===== config.mk =====
export PLATFORM = asap7
export DESIGN_NAME = uart_tx_param_flat
export DESIGN_NICKNAME = d
export VERILOG_FILES = /design/src/rtl/uart_tx_param_if.sv /design/src/rtl/uart_tx_param.sv /design/src/flat_wrapper.sv
export SDC_FILE = /design/constraint.sdc
export NUM_CORES = 1
export LEC_CHECK = 0
export BUFFER_PORTS_ARGS = -buffer_cell BUFx4_ASAP7_75t_R
export CORE_MARGIN = 1.5
export CORE_UTILIZATION = 45
export CORNER = TC
export CTS_CLUSTER_DIAMETER = 5
export DETAILED_ROUTE_END_ITERATION = 12
export GPL_ROUTABILITY_DRIVEN = 1
export REMOVE_ABC_BUFFERS = 1
export SYNTH_ARGS = -nofsm -noshare
export SYNTH_HDL_FRONTEND = slang
export SYNTH_SLANG_ARGS = --single-unit

===== constraint.sdc =====
# times in ps, capacitances in fF
create_clock -name clk_baud -period 340 [get_ports clk_baud]
set_clock_uncertainty 5 [all_clocks]
set_input_delay 51 -clock clk_baud [delete_from_list [all_inputs] [get_ports clk_baud]]
set_output_delay 51 -clock clk_baud [all_outputs]
set_load 10 [all_outputs]

===== src/rtl/uart_tx_param_if.sv =====
// Source-side handshake into the parametrised UART transmitter: a word on
// tx_data is accepted on the clock edge where tx_valid and tx_ready are both high.
interface uart_tx_param_if #(
    parameter int DATA_BITS = 8
);
    logic [DATA_BITS-1:0] tx_data;
    logic                 tx_valid;
    logic                 tx_ready;

    modport master (output tx_data, output tx_valid, input  tx_ready);
    modport slave  (input  tx_data, input  tx_valid, output tx_ready);
endinterface


===== src/rtl/uart_tx_param.sv =====
// Parametrised UART transmitter: LSB-first data, optional parity, 1 or 2 stop bits,
// BAUD_DIV clocks per bit, and a one-word holding register for gapless back-to-back frames.
module uart_tx_param #(
    parameter int DATA_BITS = 8,
    parameter int PARITY    = 0,
    parameter int STOP_BITS = 1,
    parameter int BAUD_DIV  = 1
) (
    input  logic            clk_baud,
    input  logic            rst,
    uart_tx_param_if.slave  bus,
    output logic            tx,
    output logic            busy,
    output logic            done
);
    localparam int CW = $clog2(BAUD_DIV) + 1;
    localparam logic [CW-1:0] BAUD_LAST = CW'(BAUD_DIV - 1);
    localparam logic [3:0]    DATA_LAST = 4'(DATA_BITS - 1);
    localparam logic [3:0]    STOP_LAST = 4'(STOP_BITS - 1);

    if (DATA_BITS < 5 || DATA_BITS > 9) begin : g_bad_data_bits
        $error("uart_tx_param: DATA_BITS must be 5..9");
    end
    if (PARITY < 0 || PARITY > 2) begin : g_bad_parity
        $error("uart_tx_param: PARITY must be 0, 1 or 2");
    end
    if (STOP_BITS < 1 || STOP_BITS > 2) begin : g_bad_stop_bits
        $error("uart_tx_param: STOP_BITS must be 1 or 2");
    end
    if (BAUD_DIV < 1) begin : g_bad_baud_div
        $error("uart_tx_param: BAUD_DIV must be >= 1");
    end

    typedef enum logic [2:0] {
        S_IDLE,
        S_START,
        S_DATA,
        S_PARITY,
        S_STOP
    } state_t;

    state_t               state_q, state_d;
    logic [DATA_BITS-1:0] hold_q, hold_d;
    logic                 hold_full_q, hold_full_d;
    logic [DATA_BITS-1:0] shift_q, shift_d;
    logic                 parity_q, parity_d;
    logic [CW-1:0]        baud_cnt_q, baud_cnt_d;
    logic [3:0]           bit_cnt_q, bit_cnt_d;
    logic                 tx_q, tx_d;
    logic                 busy_q, busy_d;
    logic                 done_q, done_d;

    logic accept;
    logic bit_end;
    logic last_stop;
    logic load;

    always_comb begin
        state_d     = state_q;
        hold_d      = hold_q;
        hold_full_d = hold_full_q;
        shift_d     = shift_q;
        parity_d    = parity_q;
        baud_cnt_d  = baud_cnt_q;
        bit_cnt_d   = bit_cnt_q;

        accept    = bus.tx_valid && !hold_full_q;
        bit_end   = (baud_cnt_q == '0);
        last_stop = (state_q == S_STOP) && bit_end && (bit_cnt_q == STOP_LAST);
        load      = hold_full_q && ((state_q == S_IDLE) || last_stop);

        if (accept) begin
            hold_d      = bus.tx_data;
            hold_full_d = 1'b1;
        end

        if (state_q != S_IDLE && !bit_end) begin
            baud_cnt_d = baud_cnt_q - 1'b1;
        end

        case (state_q)
            S_START: begin
                if (bit_end) begin
                    state_d    = S_DATA;
                    bit_cnt_d  = '0;
                    baud_cnt_d = BAUD_LAST;
                end
            end
            S_DATA: begin
                if (bit_end) begin
                    shift_d    = shift_q >> 1;
                    baud_cnt_d = BAUD_LAST;
                    if (bit_cnt_q == DATA_LAST) begin
                        state_d   = (PARITY != 0) ? S_PARITY : S_STOP;
                        bit_cnt_d = '0;
                    end else begin
                        bit_cnt_d = bit_cnt_q + 1'b1;
                    end
                end
            end
            S_PARITY: begin
                if (bit_end) begin
                    state_d    = S_STOP;
                    bit_cnt_d  = '0;
                    baud_cnt_d = BAUD_LAST;
                end
            end
            S_STOP: begin
                if (bit_end) begin
                    if (bit_cnt_q == STOP_LAST) begin
                        state_d = S_IDLE;
                    end else begin
                        bit_cnt_d  = bit_cnt_q + 1'b1;
                        baud_cnt_d = BAUD_LAST;
                    end
                end
            end
            default: ;
        endcase

        // Loading overrides the STOP->IDLE step so the next start bit follows with no gap.
        if (load) begin
            shift_d     = hold_q;
            parity_d    = (PARITY == 2) ? ~^hold_q : ^hold_q;
            state_d     = S_START;
            bit_cnt_d   = '0;
            baud_cnt_d  = BAUD_LAST;
            hold_full_d = accept;
        end

        case (state_d)
            S_START:  tx_d = 1'b0;
            S_DATA:   tx_d = shift_d[0];
            S_PARITY: tx_d = parity_d;
            default:  tx_d = 1'b1;
        endcase
        busy_d = (state_d != S_IDLE);
        done_d = (state_d == S_STOP) && (bit_cnt_d == STOP_LAST) && (baud_cnt_d == '0);
    end

    always_ff @(posedge clk_baud or posedge rst) begin
        if (rst) begin
            state_q     <= S_IDLE;
            hold_q      <= '0;
            hold_full_q <= 1'b0;
            shift_q     <= '0;
            parity_q    <= 1'b0;
            baud_cnt_q  <= '0;
            bit_cnt_q   <= '0;
            tx_q        <= 1'b1;
            busy_q      <= 1'b0;
            done_q      <= 1'b0;
        end else begin
            state_q     <= state_d;
            hold_q      <= hold_d;
            hold_full_q <= hold_full_d;
            shift_q     <= shift_d;
            parity_q    <= parity_d;
            baud_cnt_q  <= baud_cnt_d;
            bit_cnt_q   <= bit_cnt_d;
            tx_q        <= tx_d;
            busy_q      <= busy_d;
            done_q      <= done_d;
        end
    end

    assign bus.tx_ready = !hold_full_q;
    assign tx           = tx_q;
    assign busy         = busy_q;
    assign done         = done_q;
endmodule

===== src/flat_wrapper.sv =====
// flat-port wrapper written by rule: the top's interface ports become plain ports
module uart_tx_param_flat 
#(
    parameter int DATA_BITS = 8,
    parameter int PARITY    = 0,
    parameter int STOP_BITS = 1,
    parameter int BAUD_DIV  = 1
)
  (clk_baud, rst, tx, busy, done, bus_tx_data, bus_tx_valid, bus_tx_ready);
  uart_tx_param_if #(.DATA_BITS(DATA_BITS)) bus_i ();
  input  logic clk_baud;
  input  logic rst;
  output logic tx;
  output logic busy;
  output logic done;
  input wire logic [$bits(bus_i.tx_data)-1:0] bus_tx_data;
  input wire logic [$bits(bus_i.tx_valid)-1:0] bus_tx_valid;
  output wire logic [$bits(bus_i.tx_ready)-1:0] bus_tx_ready;
  assign bus_i.tx_data = bus_tx_data;
  assign bus_i.tx_valid = bus_tx_valid;
  assign bus_tx_ready = bus_i.tx_ready;
  uart_tx_param #(.DATA_BITS(DATA_BITS), .PARITY(PARITY), .STOP_BITS(STOP_BITS), .BAUD_DIV(BAUD_DIV)) u_core (.clk_baud(clk_baud), .rst(rst), .bus(bus_i), .tx(tx), .busy(busy), .done(done));
endmodule

After elaboration in Yosys (flattened, before gate mapping)

Index checks and enable logic that the tools add are counted.

Div/mod/pow operators: 0
Shift operators: 0
$mul: 0
Multiplexer cells: 28
Add/sub/neg operators: 2
$lt $le $gt $ge: 0
Equality and inequality tests: 10
Reductions and logical operators: 20
Bitwise operators: 2

Operators with widths:

| kind                                           | count |
|---|---|
| two-way mux 4 bit                              | 6 |
| two-way mux 8 bit                              | 3 |
| two-way mux 3 bit                              | 7 |
| == test 3 x 2 -> 1 bit (second input constant) | 4 |
| one-hot mux 3 bit (4 select lines)             | 1 |
| one-hot mux 4 bit (3 select lines)             | 1 |
| zero test 4 bit                                | 2 |
| two-way mux 1 bit                              | 8 |
| parity 8 bit                                   | 1 |
| logical AND 1 bit                              | 7 |
| == test 3 x 1 -> 1 bit (second input constant) | 2 |
| == test 3 bit (second input constant)          | 2 |
| nonzero test 3 bit                             | 2 |
| adder 4 x 1 -> 4 bit (second input constant)   | 1 |
| == test 4 x 3 -> 1 bit (second input constant) | 1 |
| nonzero test 2 bit                             | 2 |
| zero test 3 bit                                | 1 |
| one-hot mux 1 bit (3 select lines)             | 1 |
| OR reduction 3 bit                             | 1 |
| inequality test 2 bit (second input constant)  | 1 |
| inverter 1 bit                                 | 2 |
| one-hot mux 1 bit (2 select lines)             | 1 |
| AND reduction 2 bit                            | 1 |
| OR reduction 2 bit                             | 1 |
| other kinds (3)                                | 3 |

Memory bits (read-only): 0
Register bits: 29
Bits in latches: 0
RAM bits: 0
Memories: 0

Depth between registers and ports, before layout

Gate-level depths: netlist of the first run.

Depth after elaboration: 9
Depth in mapped cells: 7
Gate-level depth less buffers: 5

Worst setup path before layout of the first run

No wires, ideal clock.

Kind: reg2reg
Start: register u_core.hold_full_q
End: register u_core.tx_q (netlist: u_core.tx)
Data required time: 326.3 ps
Library setup time: 8.7 ps
Stages on the path, launching flop included: 7
Arrival time: 282.6 ps
Clock period less this slack: 296.3 ps
Slack: 43.7 ps
Cell sequence: DFFASRHQNx1 -> INVx1 -> OA211x2 -> OR2x2 -> BUFx6f -> OA211x2 -> OR3x1

Longest elaborated chain between the ends: 4
Elaborated cells between the ends (all ways): 8

Ends and longest elaborated chain:

| what                                                                    | line                 | RTL |
|---|---|---|
| from (decl)                                                             | uart_tx_param.sv:44  | `logic hold_full_q, hold_full_d;` |
| from (signal assigned)                                                  | uart_tx_param.sv:156 | `hold_full_q <= hold_full_d;` |
| logical AND 1 bit (*)                                                   | uart_tx_param.sv:70  | `load = hold_full_q && ((state_q == S_IDLE) \|\| last_stop);` |
| two-way mux 3 bit (*)                                                   | uart_tx_param.sv:122 | `if (load) begin` |
| net u_core.state_d[0]                                                   | uart_tx_param.sv:42  | `state_t state_q, state_d;` |
| == test 3 x 2 -> 1 bit / == test 3 x 1 -> 1 bit (equally long branches) | uart_tx_param.sv:131 | `case (state_d)` |
| one-hot mux 1 bit (3 select lines) (*)                                  | uart_tx_param.sv:131 |  |
| net u_core.tx_d                                                         | uart_tx_param.sv:49  | `logic tx_q, tx_d;` |
| to (signal assigned)                                                    | uart_tx_param.sv:161 | `tx_q <= tx_d;` |
| to (decl)                                                               | uart_tx_param.sv:49  |  |

Mark *: on every way through the listed nets, which the timed path passes. The rest lies on a longest branch.
A chain may end at the register's enable or synchronous reset.

Final worst setup path of the first run

Start: register u_core.state_q[1]
End: register u_core.done_q (netlist: u_core.done)

Longest elaborated chain between the ends: 9
Elaborated cells between the ends (all ways): 34

Ends and longest elaborated chain:

| what                                                             | line                                                          | RTL |
|---|---|---|
| from (decl)                                                      | uart_tx_param.sv:42                                           |  |
| from (signal assigned)                                           | uart_tx_param.sv:154                                          | `state_q <= state_d;` |
| nonzero test 3 bit / == test 3 bit (equally long branches)       | uart_tx_param.sv:77, uart_tx_param.sv:69, uart_tx_param.sv:81 |  |
| logical AND 1 bit (on tied branches)                             | uart_tx_param.sv:77, uart_tx_param.sv:69                      |  |
| two-way mux 1 bit / logical AND 1 bit (equally long branches)    | uart_tx_param.sv:77, uart_tx_param.sv:69                      |  |
| two-way mux 1 bit / logical OR 1 bit (equally long branches)     | uart_tx_param.sv:110, uart_tx_param.sv:70                     |  |
| two-way mux 1 bit / logical AND 1 bit (equally long branches)    | uart_tx_param.sv:109, uart_tx_param.sv:70                     |  |
| one-hot mux 1 bit (2 select lines), or another cell as far along | uart_tx_param.sv:81                                           | `case (state_q)` |
| two-way mux 1 bit, or another cell as far along                  | uart_tx_param.sv:122                                          |  |
| inverter 1 bit / logical AND 1 bit (equally long branches)       | uart_tx_param.sv:138                                          | `done_d = (state_d == S_STOP) && (bit_cnt_d == STOP_LAST) && (baud_cnt_d == '0);` |
| logical AND 1 bit (*)                                            | uart_tx_param.sv:138                                          |  |
| net u_core.done_d                                                | uart_tx_param.sv:51                                           | `logic done_q, done_d;` |
| to (signal assigned)                                             | uart_tx_param.sv:163                                          | `done_q <= done_d;` |
| to (decl)                                                        | uart_tx_param.sv:51                                           |  |

Marked as above.

==> impl_metrics.prom, run 1 <==
# TYPE chip_impl_metric gauge
chip_impl_info{name="criticalPathCategory",value="reg -> reg"} 1
chip_impl_metric{name="crit_arrival",unit="ps"} 328
chip_impl_metric{name="holdWs",unit="ps"} 22.55
chip_impl_metric{name="grt_first_pass_wirelength",unit="µm"} 662
chip_impl_metric{name="avgRoutedWirePerCell",unit="µm"} 1.554
chip_impl_metric{name="initial_utilization",unit=""} 0.4644
chip_impl_metric{name="finalWirelength",unit="µm"} 401
chip_impl_metric{name="core",unit="µm²"} 50.42
chip_impl_info{name="synth_area_leader_cell",value="DFFASRHQNx1_ASAP7_75t_R"} 1
chip_impl_metric{name="holdPathStages",unit=""} 2
chip_impl_metric{name="fillCellCount",unit=""} 284
chip_impl_metric{name="yosys_register_bits",unit=""} 29
chip_impl_metric{name="wirelength_m2",unit="µm"} 143
chip_impl_metric{name="detailedPlacementHpwl",unit="µm"} 303.7
chip_impl_metric{name="i_o_pin_cnt",unit=""} 15
chip_impl_metric{name="max-cap-violations",unit=""} 0
chip_impl_metric{name="worst_pin_slew",unit="ps"} 142.8
chip_impl_info{name="synth.area.top_cells",value="DFFASRHQNx1_ASAP7_75t_R, XNOR2x2_ASAP7_75t_R, NAND2x1_ASAP7_75t_R"} 1
chip_impl_metric{name="die_width",unit="µm"} 10.21
chip_impl_metric{name="grt_util_m4",unit=""} 0.01951
chip_impl_metric{name="clock_latency",unit="ps"} 49
chip_impl_metric{name="vdd_ir_drop_max",unit="mV"} 3.617
chip_impl_metric{name="gr-usage-m3",unit=""} 0.1094
chip_impl_metric{name="floorplan.die_area",unit="µm²"} 104.3
chip_impl_info{name="worstSetupStartpoint",value="u_core.state_q[1]"} 1
chip_impl_metric{name="syn_area_per_cell",unit="µm²"} 0.1473
chip_impl_metric{name="gp_congestion",unit=""} 0.5134
chip_impl_info{name="gr-max-usage-layer",value="M3"} 1
chip_impl_metric{name="clk_pin_slew",unit="ps"} 27
chip_impl_metric{name="max-clock-path-buffers",unit=""} 2
chip_impl_metric{name="fin_area",unit="µm²"} 27.83
chip_impl_metric{name="final_min_period_over_clock_period",unit=""} 0.8860
chip_impl_metric{name="worst-r2r-setup-slack",unit="ps"} 39
chip_impl_metric{name="tritoncts_buffer_count",unit=""} 5
chip_impl_metric{name="detailroute.via_count",unit=""} 1527
chip_impl_metric{name="hold_bufs_at_cts",unit=""} 0
chip_impl_metric{name="ys_async_rst_share",unit=""} 1.000
chip_impl_metric{name="area_overhead_vs_synth",unit="%"} 18.87
chip_impl_info{name="reg2reg_from",value="u_core.state_q[1]"} 1
chip_impl_info{name="yosys_most_used_dff",value="DFFASRHQNx1_ASAP7_75t_R"} 1
chip_impl_metric{name="layout-drive-gt1-share",unit=""} 0.3058
chip_impl_metric{name="drt_drc_violations_left",unit=""} 0
chip_impl_metric{name="floorplan.rows",unit=""} 26
chip_impl_info{name="hold_wc_path_type",value="in -> reg"} 1
chip_impl_metric{name="grt_max_degree",unit=""} 30
chip_impl_metric{name="slew_headroom",unit=""} 0.5538
chip_impl_metric{name="fin_setup_tns",unit="ps"} 0
chip_impl_metric{name="cell_area_after_synthesis",unit="µm²"} 23.42
chip_impl_metric{name="detail-route-antenna-nets",unit=""} 0
chip_impl_info{name="clock-root-buffer",value="BUFx2_ASAP7_75t_R"} 1
chip_impl_metric{name="die_h",unit="µm"} 10.21
chip_impl_info{name="timing.hold.worst_endpoint",value="u_core.hold_q[5]"} 1
chip_impl_metric{name="setup_viol_count_final",unit=""} 0
chip_impl_metric{name="post_synthesis_instance_total",unit=""} 159
chip_impl_metric{name="grtUsageTotal",unit=""} 0.05095
chip_impl_metric{name="minimum_clock_period",unit="ps"} 301.2
chip_impl_info{name="cts_tree",value="built"} 1
chip_impl_info{name="crit_path_end_kind",value="flop"} 1
chip_impl_info{name="timing.rr.end",value="u_core.done"} 1
chip_impl_metric{name="drt-initial-drc-count",unit=""} 24
chip_impl_metric{name="crit_path_max_fanout",unit=""} 9
chip_impl_metric{name="m4WireLength",unit="µm"} 29
chip_impl_metric{name="placement.cell_area",unit="µm²"} 27.25
chip_impl_metric{name="router_iterations_before_antenna_repair",unit=""} 2
chip_impl_metric{name="rr_worst_depth",unit=""} 5
chip_impl_metric{name="grt_pass1_vias",unit=""} 1452
chip_impl_metric{name="powerDensity",unit="nW/µm²"} 24060
chip_impl_metric{name="io_buffer_count",unit=""} 14
chip_impl_metric{name="yosysWarnings",unit=""} 1
chip_impl_metric{name="synth_top_cell_area_share",unit=""} 0.4695
chip_impl_metric{name="slowest_delay",unit="ps"} 92
chip_impl_info{name="outcome",value="finished, final reports clean"} 1
chip_impl_metric{name="detail_route.vias_per_cell",unit=""} 5.919
chip_impl_metric{name="routed_wl_m3",unit="µm"} 214
chip_impl_info{name="worst_path_most_repeated_cell",value="NAND2x1_ASAP7_75t_R"} 1
chip_impl_metric{name="clock.fmax",unit="GHz"} 3.320
chip_impl_info{name="hp-start",value="bus_tx_data[5]"} 1
chip_impl_metric{name="post-cts-setup-buffer-count",unit=""} 0
chip_impl_metric{name="count_of_buffering_cells_on_the_critical_path_with_inverters_included",unit=""} 0
chip_impl_metric{name="yosysUniqueCellTypes",unit=""} 28
chip_impl_metric{name="gr-total-overflow",unit=""} 0
chip_impl_info{name="critical_path_cell_by_cell",value="NAND2x1, XNOR2x2, NAND2x1, AO221x1, AND5x1"} 1
chip_impl_metric{name="cellLeakagePower",unit="nW"} 17.16
chip_impl_metric{name="gr-usage-m2",unit=""} 0.09957
chip_impl_metric{name="synth-seq-area-share",unit=""} 0.4695
chip_impl_metric{name="multiInputGateArea",unit="µm²"} 10.51
chip_impl_metric{name="cts-resized-gates",unit=""} 0
chip_impl_metric{name="cp_data_required_time",unit="ps"} 367
chip_impl_metric{name="final-max-slew-violation-count",unit=""} 0
chip_impl_metric{name="nets_finish",unit=""} 216
chip_impl_info{name="timing.critical_path.from_type",value="flop"} 1
chip_impl_info{name="worst_path_dominant_cell_family",value="simple AND/OR/NAND/NOR gates"} 1
chip_impl_metric{name="n_antenna_cell",unit=""} 0
chip_impl_metric{name="clkSinkCount",unit=""} 29
chip_impl_metric{name="hold_viol",unit=""} 0
chip_impl_metric{name="cts-htree-levels",unit=""} 2
chip_impl_info{name="rsz_0062_raised_after_global_routing",value="false"} 1
chip_impl_metric{name="final-seq-area",unit="µm²"} 10.99
chip_impl_info{name="cell_with_the_largest_stage_delay_on_the_worst_path",value="DFFASRHQNx1_ASAP7_75t_R"} 1
[registers in the layout, indices dropped and copies added (netlist names)]
name                count
u_core.hold_q           8
u_core.shift_q          8
u_core.bit_cnt_q        4
u_core.state_q          3
u_core.baud_cnt_q       1
u_core.busy             1
u_core.done             1
u_core.hold_full_q      1
u_core.parity_q         1
u_core.tx               1
[power by group]
group	total [W]	internal [W]	switching (W)	leakage (nW)
sequential	0.000223	0.000169	0.0000539	5.11
clock	0.0000564	0.0000235	0.0000329	0.546
combinational	0.000390	0.000211	0.000179	11.5
total	0.000670	0.000404	0.000266	17.2
[kinds of logic after synthesis]
kind of cell              share of synthesized area
AOI/OAI and AO/OA                            0.2030
buffers and inverters                       0.07970
other                                      0.001868
xor gates and xnor gates                    0.06849
DFF                                          0.4695
and+or+nand+nor                              0.1775
[final cells by class]
cell class,instances,area share
well taps,52,0.05448
repair buffers,20,0.07019
multi-input cells,97,0.3777
clock buffers,8,0.02095
flip-flops and latches,29,0.3950
tie cells,29,0.04557
inverters,23,0.03614
[cells in the final DEF (no fill, tap or decap)]
cell	netlist	layout
OR4x1_ASAP7_75t_R	1	1
INVx1_ASAP7_75t_R	23	23
TIEHIx1_ASAP7_75t_R	1	29
XNOR2x2_ASAP7_75t_R	9	9
OAI21x1_ASAP7_75t_R	2	2
AO32x1_ASAP7_75t_R	1	1
AOI21x1_ASAP7_75t_R	3	3
XOR2x2_ASAP7_75t_R	1	1
OR2x2_ASAP7_75t_R	3	3
BUFx4_ASAP7_75t_R	0	14
NAND2x1_ASAP7_75t_R	15	15
BUFx3_ASAP7_75t_R	4	6
OA21x2_ASAP7_75t_R	12	12
AO221x1_ASAP7_75t_R	1	1
DFFASRHQNx1_ASAP7_75t_R	29	29
AND5x1_ASAP7_75t_R	3	3
OA211x2_ASAP7_75t_R	3	3
AND2x2_ASAP7_75t_R	5	5
BUFx2_ASAP7_75t_R	3	8
OR3x1_ASAP7_75t_R	10	10
AO21x1_ASAP7_75t_R	10	10
AND4x1_ASAP7_75t_R	2	2
AND3x1_ASAP7_75t_R	3	3
OAI22x1_ASAP7_75t_R	6	6
NOR2x1_ASAP7_75t_R	4	4
AO31x2_ASAP7_75t_R	1	1
OA31x2_ASAP7_75t_R	1	1
AO22x1_ASAP7_75t_R	1	1
[metrics by stage]
step	setup slack, ps	total power [W]	cells	utilization
finish	38.77	0.0006697	258	0.5521
global route	27.02	0.0006947	258	0.5521
CTS	38.82	0.0006718	258	0.5521
detailed placement	39.44	0.0006159	250	0.5405
global placement	41.98	0.0006112	250	0.5405
floorplan	44.49	0.0005571	178	-
[cells in the mapped netlist (all sizes together), types with 2 or more instances]
| master | number |
|---|---|
| AND3 | 3 |
| XNOR2 | 9 |
| DFFASRHQN | 29 |
| AND5 | 3 |
| OAI22 | 6 |
| AO21 | 10 |
| OAI21 | 2 |
| OA211 | 3 |
| NOR2 | 4 |
| OR3 | 10 |
| OR2 | 3 |
| AND2 | 5 |
| AOI21 | 3 |
| INV | 23 |
| AND4 | 2 |
| NAND2 | 15 |
| OA21 | 12 |
| BUF | 9 |
[metal layers]
metal,vias up,share of wire
M1,591,-
M2,855,0.36
M3,65,0.53
M4,16,0.072
M5,0,0.037
M6,0,0
M7,-,0
[worst register-to-register path: cells and delay by family (launching register included)]
family | cells | stage delay, ps
DFF | 1 | 92
and+or+nand+nor | 3 | 104
AOI/OAI and AO/OA | 1 | 32
xor gates and xnor gates | 1 | 51
[worst max path at each step]
stage | end | slack [ps] | cells after the start
floorplan | u_core.shift_q[1] | 44 | 5
detailed placement | u_core.done | 39 | 5
global placement | u_core.done | 42 | 5
finish | u_core.done | 39 | 5
CTS | u_core.done | 39 | 5
global route | u_core.done | 27 | 5
No activity file was read; power rests on OpenSTA's default activity.
==> inputs of run 2 (changes only) <==
- ABC_AREA: default -> 1
==> run 2 against run 1 <==
Synthesized cell count is 8.8% higher. Sequential share of layout area is 2.6 points lower. Worst hold slack worse by 2.7 ps. Maximum frequency is 2.6% higher. Global-route usage is 0.33 points lower. First-iteration DRC count is 50% higher. Cell count is 6.6% higher. Core utilization hardly changed. Non-clock buffer count is 4 lower. Critical path depth is 2 higher.
==> impl_metrics.prom, run 2 <==
# TYPE chip_impl_metric gauge
chip_impl_metric{name="detail_route.vias_per_cell",unit=""} 5.695
chip_impl_metric{name="minimum_clock_period",unit="ps"} 293.5
chip_impl_info{name="yosys_most_used_dff",value="DFFASRHQNx1_ASAP7_75t_R"} 1
chip_impl_metric{name="ys_async_rst_share",unit=""} 1.000
chip_impl_metric{name="cts-resized-gates",unit=""} 0
chip_impl_metric{name="routed_wl_m3",unit="µm"} 177
chip_impl_metric{name="cp_data_required_time",unit="ps"} 367
chip_impl_metric{name="placed_cells_incl_taps",unit=""} 267
chip_impl_info{name="cell_with_the_largest_stage_delay_on_the_worst_path",value="DFFASRHQNx1_ASAP7_75t_R"} 1
chip_impl_metric{name="gp_congestion",unit=""} 0.5459
chip_impl_metric{name="gr-total-overflow",unit=""} 0
chip_impl_metric{name="hold_viol",unit=""} 0
chip_impl_info{name="layout_common_cells",value="DFFASRHQNx1_ASAP7_75t_R, TIEHIx1_ASAP7_75t_R, NOR2x1_ASAP7_75t_R, INVx1_ASAP7_75t_R, BUFx4_ASAP7_75t_R"} 1
chip_impl_info{name="timing.hold.worst_endpoint",value="u_core.hold_q[1]"} 1
chip_impl_info{name="timing.rr.end",value="u_core.tx"} 1
chip_impl_metric{name="i_o_pin_cnt",unit=""} 15
chip_impl_metric{name="detail-route-antenna-nets",unit=""} 0
chip_impl_metric{name="clkSinkCount",unit=""} 29
chip_impl_metric{name="synth-seq-area-share",unit=""} 0.4394
chip_impl_info{name="criticalPathCategory",value="reg -> reg"} 1
chip_impl_metric{name="wirelength_m2",unit="µm"} 173
chip_impl_info{name="largestRegisters",value="u_core.hold_q (8), u_core.shift_q (8), u_core.bit_cnt_q (4)"} 1
chip_impl_metric{name="cell_area_after_synthesis",unit="µm²"} 25.02
chip_impl_info{name="top_count_cell_post_synth",value="DFFASRHQNx1_ASAP7_75t_R"} 1
chip_impl_info{name="maxUsedRoutingLayer",value="M5"} 1
chip_impl_metric{name="final_min_period_over_clock_period",unit=""} 0.8633
chip_impl_info{name="cts_tree",value="built"} 1
chip_impl_metric{name="worst_pin_slew",unit="ps"} 151.9
chip_impl_metric{name="detailedPlacementHpwl",unit="µm"} 313
chip_impl_metric{name="post_synthesis_instance_total",unit=""} 173
chip_impl_metric{name="n_antenna_cell",unit=""} 0
chip_impl_metric{name="max-clock-path-buffers",unit=""} 2
chip_impl_metric{name="cts-htree-levels",unit=""} 2
chip_impl_metric{name="drt-initial-drc-count",unit=""} 36
chip_impl_info{name="synth_area_leader_cell",value="DFFASRHQNx1_ASAP7_75t_R"} 1
chip_impl_metric{name="core",unit="µm²"} 53.93
chip_impl_metric{name="floorplan.die_area",unit="µm²"} 109.3
chip_impl_metric{name="synth_top_cell_area_share",unit=""} 0.4394
chip_impl_metric{name="initial_utilization",unit=""} 0.4639
chip_impl_metric{name="clock_latency",unit="ps"} 49
chip_impl_metric{name="slew_headroom",unit=""} 0.5252
chip_impl_metric{name="worst-r2r-setup-slack",unit="ps"} 46
chip_impl_metric{name="tritoncts_buffer_count",unit=""} 5
chip_impl_info{name="crit_path_end_kind",value="flop"} 1
chip_impl_metric{name="rr_worst_depth",unit=""} 7
chip_impl_metric{name="die_h",unit="µm"} 10.46
chip_impl_metric{name="setup_viol_count_final",unit=""} 0
chip_impl_metric{name="holdPathStages",unit=""} 2
chip_impl_metric{name="grt_pass1_vias",unit=""} 1458
chip_impl_info{name="synth.area.top_cells",value="DFFASRHQNx1_ASAP7_75t_R, NOR2x1_ASAP7_75t_R, OAI21x1_ASAP7_75t_R"} 1
chip_impl_metric{name="post-cts-setup-buffer-count",unit=""} 0
chip_impl_metric{name="grtUsageTotal",unit=""} 0.04762
chip_impl_metric{name="die_width",unit="µm"} 10.46
chip_impl_metric{name="detailroute.via_count",unit=""} 1566
chip_impl_info{name="rsz_0062_raised_after_global_routing",value="false"} 1
chip_impl_metric{name="cellLeakagePower",unit="nW"} 18.25
chip_impl_info{name="outcome",value="finished, final reports clean"} 1
chip_impl_metric{name="final-max-slew-violation-count",unit=""} 0
chip_impl_info{name="hold_wc_path_type",value="in -> reg"} 1
chip_impl_metric{name="finalWirelength",unit="µm"} 397
chip_impl_metric{name="vdd_ir_drop_max",unit="mV"} 4.084
chip_impl_metric{name="hold_bufs_at_cts",unit=""} 0
chip_impl_metric{name="layout-drive-gt1-share",unit=""} 0.2443
chip_impl_metric{name="max-cap-violations",unit=""} 0
chip_impl_metric{name="slowest_delay",unit="ps"} 92
chip_impl_metric{name="router_iterations_before_antenna_repair",unit=""} 2
chip_impl_metric{name="grt_max_degree",unit=""} 18
chip_impl_metric{name="powerDensity",unit="nW/µm²"} 23650
chip_impl_info{name="reg2reg_from",value="u_core.bit_cnt_q[0]"} 1
chip_impl_metric{name="crit_path_max_fanout",unit=""} 7
chip_impl_info{name="worst_path_most_repeated_cell",value="OAI21x1_ASAP7_75t_R"} 1
chip_impl_info{name="critical_path_cell_by_cell",value="NAND2x2, NOR3x1, OAI21x1, OAI21x1, NOR2x1, NOR2x1, OAI21x1"} 1
chip_impl_metric{name="yosys_register_bits",unit=""} 29
chip_impl_metric{name="clock.fmax",unit="GHz"} 3.407
chip_impl_metric{name="io_buffer_count",unit=""} 14
chip_impl_metric{name="syn_area_per_cell",unit="µm²"} 0.1446
chip_impl_metric{name="post_layout_nonfiller_instances",unit=""} 275
chip_impl_metric{name="yosysUniqueCellTypes",unit=""} 27
chip_impl_metric{name="fin_setup_tns",unit="ps"} 0
chip_impl_metric{name="area_overhead_vs_synth",unit="%"} 18.94
chip_impl_metric{name="avgRoutedWirePerCell",unit="µm"} 1.444
chip_impl_info{name="hp-start",value="bus_tx_data[1]"} 1
chip_impl_metric{name="yosysWarnings",unit=""} 1
chip_impl_metric{name="nets_finish",unit=""} 231
chip_impl_info{name="timing.critical_path.from_type",value="flop"} 1
chip_impl_info{name="synth.cells.most_frequent",value="DFFASRHQNx1_ASAP7_75t_R, NOR2x1_ASAP7_75t_R, INVx1_ASAP7_75t_R"} 1
chip_impl_metric{name="floorplan.rows",unit=""} 27
chip_impl_info{name="clock-root-buffer",value="BUFx2_ASAP7_75t_R"} 1
chip_impl_metric{name="m4WireLength",unit="µm"} 34
chip_impl_metric{name="grt_first_pass_wirelength",unit="µm"} 673
chip_impl_metric{name="drt_drc_violations_left",unit=""} 0
chip_impl_metric{name="crit_arrival",unit="ps"} 321
chip_impl_metric{name="clk_pin_slew",unit="ps"} 28
## run 2: cell count changes after synthesis, moves of 6 or more
cell | previous run | this run
AOI21x1_ASAP7_75t_R | 3 | 9
NAND2x2_ASAP7_75t_R | 0 | 7
XNOR2x2_ASAP7_75t_R | 9 | 3
OAI22x1_ASAP7_75t_R | 6 | 0
OR3x1_ASAP7_75t_R | 10 | 2
OAI21x1_ASAP7_75t_R | 2 | 11
NOR2x1_ASAP7_75t_R | 4 | 27
OA21x2_ASAP7_75t_R | 12 | 2
## run 2: worst max path at each step
stage                end  slack, ps                start
2_1_floorplan  u_core.tx         31  u_core.bit_cnt_q[0]
3_3_place_gp   u_core.tx         55  u_core.bit_cnt_q[0]
3_5_place_dp   u_core.tx         45  u_core.bit_cnt_q[0]
4_1_cts        u_core.tx         47  u_core.bit_cnt_q[0]
5_1_grt        u_core.tx         38  u_core.bit_cnt_q[0]
6_report       u_core.tx         46  u_core.bit_cnt_q[0]
## run 2: kinds of logic after synthesis
group / after synthesis / share of synthesized area
AO/OA/AOI/OAI: 41 / 0.1836
XOR/XNOR: 8 / 0.05128
buffers and inverters: 31 / 0.07110
flip-flops: 29 / 0.4394
other: 1 / 0.001748
AND/OR/NAND/NOR: 63 / 0.2529
## run 2: worst max-delay path: cells and delay by family, from the launching register on
family / cells / cell delay (ps)
and+or+nand+nor: 4 / 87
DFF: 1 / 92
AOI/OAI and AO/OA: 3 / 90
## run 2: metal layers
metal / vias up / track usage
M4: 10 / 0.02373
M2: 874 / 0.1103
M1: 614 / -
M3: 68 / 0.08509
M5: 0 / 0.01511
M6: 0 / 0
M7: - / 0
## run 2: cell type report
type                       instances  area (µm²)
tap                               54       1.575
clock buffer                       8      0.8456
inverter                          27       1.268
sequential                        29       10.99
multi-input combinational        112       12.20
tie                               29       1.268
timing repair buffer              16       1.604
fill                             312       24.17
## run 2: metrics by stage
stage                     instance area, µm²  power (W)  hold WS, ps  setup WS (ps)    util
final                                  29.76  0.0007037        19.89          46.47  0.5518
after global placement                 28.91  0.0006286        63.73          55.41  0.5361
after global routing                   29.76  0.0007342        14.47          38.11  0.5518
after floorplan                        25.73  0.0005805        53.91          31.00       -
after CTS                              29.76  0.0007086        17.95          46.54  0.5518
after detailed placement               28.91  0.0006323        63.71          45.33  0.5361
## run 2: power by group
part / switching [W] / total [W] / internal (W)
logic: 0.000241 / 0.000424 / 0.000183
registers: 0.0000450 / 0.000202 / 0.000157
clock network: 0.0000349 / 0.0000772 / 0.0000423
total: 0.000321 / 0.000704 / 0.000383
==> inputs of run 3 (changes only) <==
- CORE_ASPECT_RATIO: default -> 0.5
==> run 3 against run 2 <==
Setup slack better by 7.2 ps. First-iteration DRC count is 44% lower. Design area is 1.3% lower. Die area is 2.5% higher. Clock power hardly changed. Combinational power is 1% higher. Count of clock-buffer cells in the layout stayed put. Largest cell class unchanged. Via count is 2.8% lower. Highest routed layer unchanged.
==> impl_metrics.prom, run 3 (synthesis gave the netlist of run 2 again) <==
# TYPE chip_impl_metric gauge
chip_impl_info{name="cts_tree",value="built"} 1
chip_impl_metric{name="clk_pin_slew",unit="ps"} 30
chip_impl_metric{name="fillCellCount",unit=""} 308
chip_impl_metric{name="gr-usage-m2",unit=""} 0.09762
chip_impl_metric{name="nets_finish",unit=""} 232
chip_impl_metric{name="fin_ws",unit="ps"} 53.62
chip_impl_info{name="outcome",value="finished, final reports clean"} 1
chip_impl_metric{name="holdWs",unit="ps"} 11.38
chip_impl_metric{name="area_overhead_vs_synth",unit="%"} 17.43
chip_impl_metric{name="drt-initial-drc-count",unit=""} 20
chip_impl_metric{name="crit_path_max_fanout",unit=""} 7
chip_impl_metric{name="final-max-slew-violation-count",unit=""} 0
chip_impl_metric{name="detailroute.via_count",unit=""} 1522
chip_impl_info{name="crit_path_end_kind",value="flop"} 1
chip_impl_metric{name="die_h",unit="µm"} 8.272
chip_impl_metric{name="clock_latency",unit="ps"} 51
chip_impl_metric{name="gp_congestion",unit=""} 0.4828
chip_impl_info{name="clock-root-buffer",value="BUFx2_ASAP7_75t_R"} 1
chip_impl_metric{name="max-cap-violations",unit=""} 0
chip_impl_metric{name="max-clock-path-buffers",unit=""} 2
chip_impl_info{name="timing.critical_path.from_type",value="flop"} 1
chip_impl_info{name="hold_wc_path_type",value="in -> async"} 1
chip_impl_metric{name="count_of_buffering_cells_on_the_critical_path_with_inverters_included",unit=""} 1
chip_impl_info{name="layout_common_cells",value="DFFASRHQNx1_ASAP7_75t_R, TIEHIx1_ASAP7_75t_R, NOR2x1_ASAP7_75t_R, INVx1_ASAP7_75t_R, BUFx4_ASAP7_75t_R"} 1
chip_impl_metric{name="floorplan.die_area",unit="µm²"} 112.0
chip_impl_metric{name="floorplan.rows",unit=""} 19
chip_impl_metric{name="detail-route-antenna-nets",unit=""} 0
chip_impl_metric{name="place_worst_setup_slack",unit="ps"} 56.68
chip_impl_metric{name="die_width",unit="µm"} 13.54
chip_impl_metric{name="cts-resized-gates",unit=""} 0
chip_impl_info{name="criticalPathCategory",value="reg -> reg"} 1
chip_impl_info{name="critical_path_cell_by_cell",value="NAND2x1, NOR3x1, OAI21x1, OAI21x1, INVx2, NOR3x1, OAI21x1"} 1
chip_impl_metric{name="n_antenna_cell",unit=""} 0
chip_impl_metric{name="slew_headroom",unit=""} 0.7477
chip_impl_metric{name="detailedPlacementHpwl",unit="µm"} 300.8
chip_impl_metric{name="multiInputGateArea",unit="µm²"} 12.20
chip_impl_metric{name="minimum_clock_period",unit="ps"} 286.4
chip_impl_metric{name="hold_viol",unit=""} 0
chip_impl_metric{name="fin_setup_tns",unit="ps"} 0
chip_impl_metric{name="grtUsageTotal",unit=""} 0.04528
chip_impl_metric{name="crit_arrival",unit="ps"} 314
chip_impl_info{name="rsz_0062_raised_after_global_routing",value="false"} 1
chip_impl_metric{name="grt_max_degree",unit=""} 22
chip_impl_metric{name="vdd_ir_drop_max",unit="mV"} 8.508
chip_impl_metric{name="avgRoutedWirePerCell",unit="µm"} 1.450
chip_impl_metric{name="final_min_period_over_clock_period",unit=""} 0.8423
chip_impl_metric{name="clock.fmax",unit="GHz"} 3.492
chip_impl_metric{name="cts-htree-levels",unit=""} 2
chip_impl_metric{name="post-cts-setup-buffer-count",unit=""} 0
chip_impl_metric{name="grt_first_pass_wirelength",unit="µm"} 646
chip_impl_metric{name="slowest_delay",unit="ps"} 84
chip_impl_metric{name="tritoncts_buffer_count",unit=""} 5
chip_impl_metric{name="i_o_pin_cnt",unit=""} 15
chip_impl_metric{name="gr-usage-m3",unit=""} 0.08749
chip_impl_metric{name="detail_route.vias_per_cell",unit=""} 5.854
chip_impl_metric{name="cp_data_required_time",unit="ps"} 367
chip_impl_metric{name="worst_pin_slew",unit="ps"} 80.73
chip_impl_metric{name="grt_util_m4",unit=""} 0.02256
chip_impl_metric{name="gr-total-overflow",unit=""} 0
chip_impl_metric{name="layout-drive-gt1-share",unit=""} 0.2477
chip_impl_metric{name="clkSinkCount",unit=""} 29
chip_impl_metric{name="finalWirelength",unit="µm"} 377
chip_impl_metric{name="core",unit="µm²"} 54.02
chip_impl_metric{name="powerDensity",unit="nW/µm²"} 24010
chip_impl_info{name="worst_path_dominant_cell_family",value="compound AO/OA/AOI/OAI gates"} 1
chip_impl_info{name="cell_with_the_largest_stage_delay_on_the_worst_path",value="DFFASRHQNx1_ASAP7_75t_R"} 1
chip_impl_metric{name="router_iterations_before_antenna_repair",unit=""} 2
chip_impl_metric{name="final-seq-area",unit="µm²"} 10.99
chip_impl_metric{name="initial_utilization",unit=""} 0.4632
chip_impl_info{name="largestRegisters",value="u_core.hold_q (8), u_core.shift_q (8), u_core.bit_cnt_q (4)"} 1
chip_impl_info{name="gr-max-usage-layer",value="M2"} 1
chip_impl_metric{name="setup_viol_count_final",unit=""} 0
chip_impl_metric{name="drt_drc_violations_left",unit=""} 0
chip_impl_metric{name="grt_pass1_vias",unit=""} 1493
chip_impl_metric{name="io_buffer_count",unit=""} 14
chip_impl_metric{name="cellLeakagePower",unit="nW"} 18.40
chip_impl_info{name="worst_path_most_repeated_cell",value="OAI21x1_ASAP7_75t_R"} 1
chip_impl_metric{name="hold_bufs_at_cts",unit=""} 0
## run 3: changes by cell type in the layout (fill, tap and decap cells not counted), sizes merged
cell  previous run  this run
BUF             24        25
## run 3: routing by layer
metal  vias to the layer above  routed length [µm]
M5                           0                  10
M3                          40                 179
M6                           0                   0
M4                          15                  24
M7                           -                   0
M1                         616                   -
M2                         851                 162
## run 3: final cells by class
| cell class | instances | area share |
|---|---|---|
| tie cells | 29 | 0.04318 |
| flip-flops and latches | 29 | 0.3742 |
| clock buffers | 8 | 0.02878 |
| multi-input cells | 112 | 0.4154 |
| well taps | 38 | 0.03772 |
| repair buffers | 17 | 0.05757 |
| inverters | 27 | 0.04318 |
## run 3: report_power, final
group / switching [W] / internal (W) / leakage (nW) / total [W]
sequential: 0.0000425 / 0.000157 / 4.80 / 0.000199
clock: 0.0000349 / 0.0000422 / 1.02 / 0.0000771
combinational: 0.000244 / 0.000185 / 12.6 / 0.000429
## run 3: worst paths after layout
kind	from	to	slack [ps]	cells after the start
setup / recovery	u_core.bit_cnt_q[3]	u_core.tx	54	7
hold / removal	rst	u_core.done	11	2
setup reg to reg	u_core.bit_cnt_q[3]	u_core.tx	54	7
hold reg to reg	u_core.shift_q[2]	u_core.shift_q[1]	64	2
max in group asynchronous	rst	u_core.tx	216	3
min in group clk_baud	bus_tx_data[6]	u_core.hold_q[6]	19	2
## run 3: metrics by stage
stage               utilization  total power [W]  std cells  instance area, µm²
finish                   0.5439        0.0007055        260               29.38
global route             0.5439        0.0007333        260               29.38
CTS                      0.5439        0.0007105        260               29.38
detailed placement       0.5282        0.0006345        252               28.53
global placement         0.5282        0.0006322        252               28.53
floorplan                     -        0.0005805        197               25.73
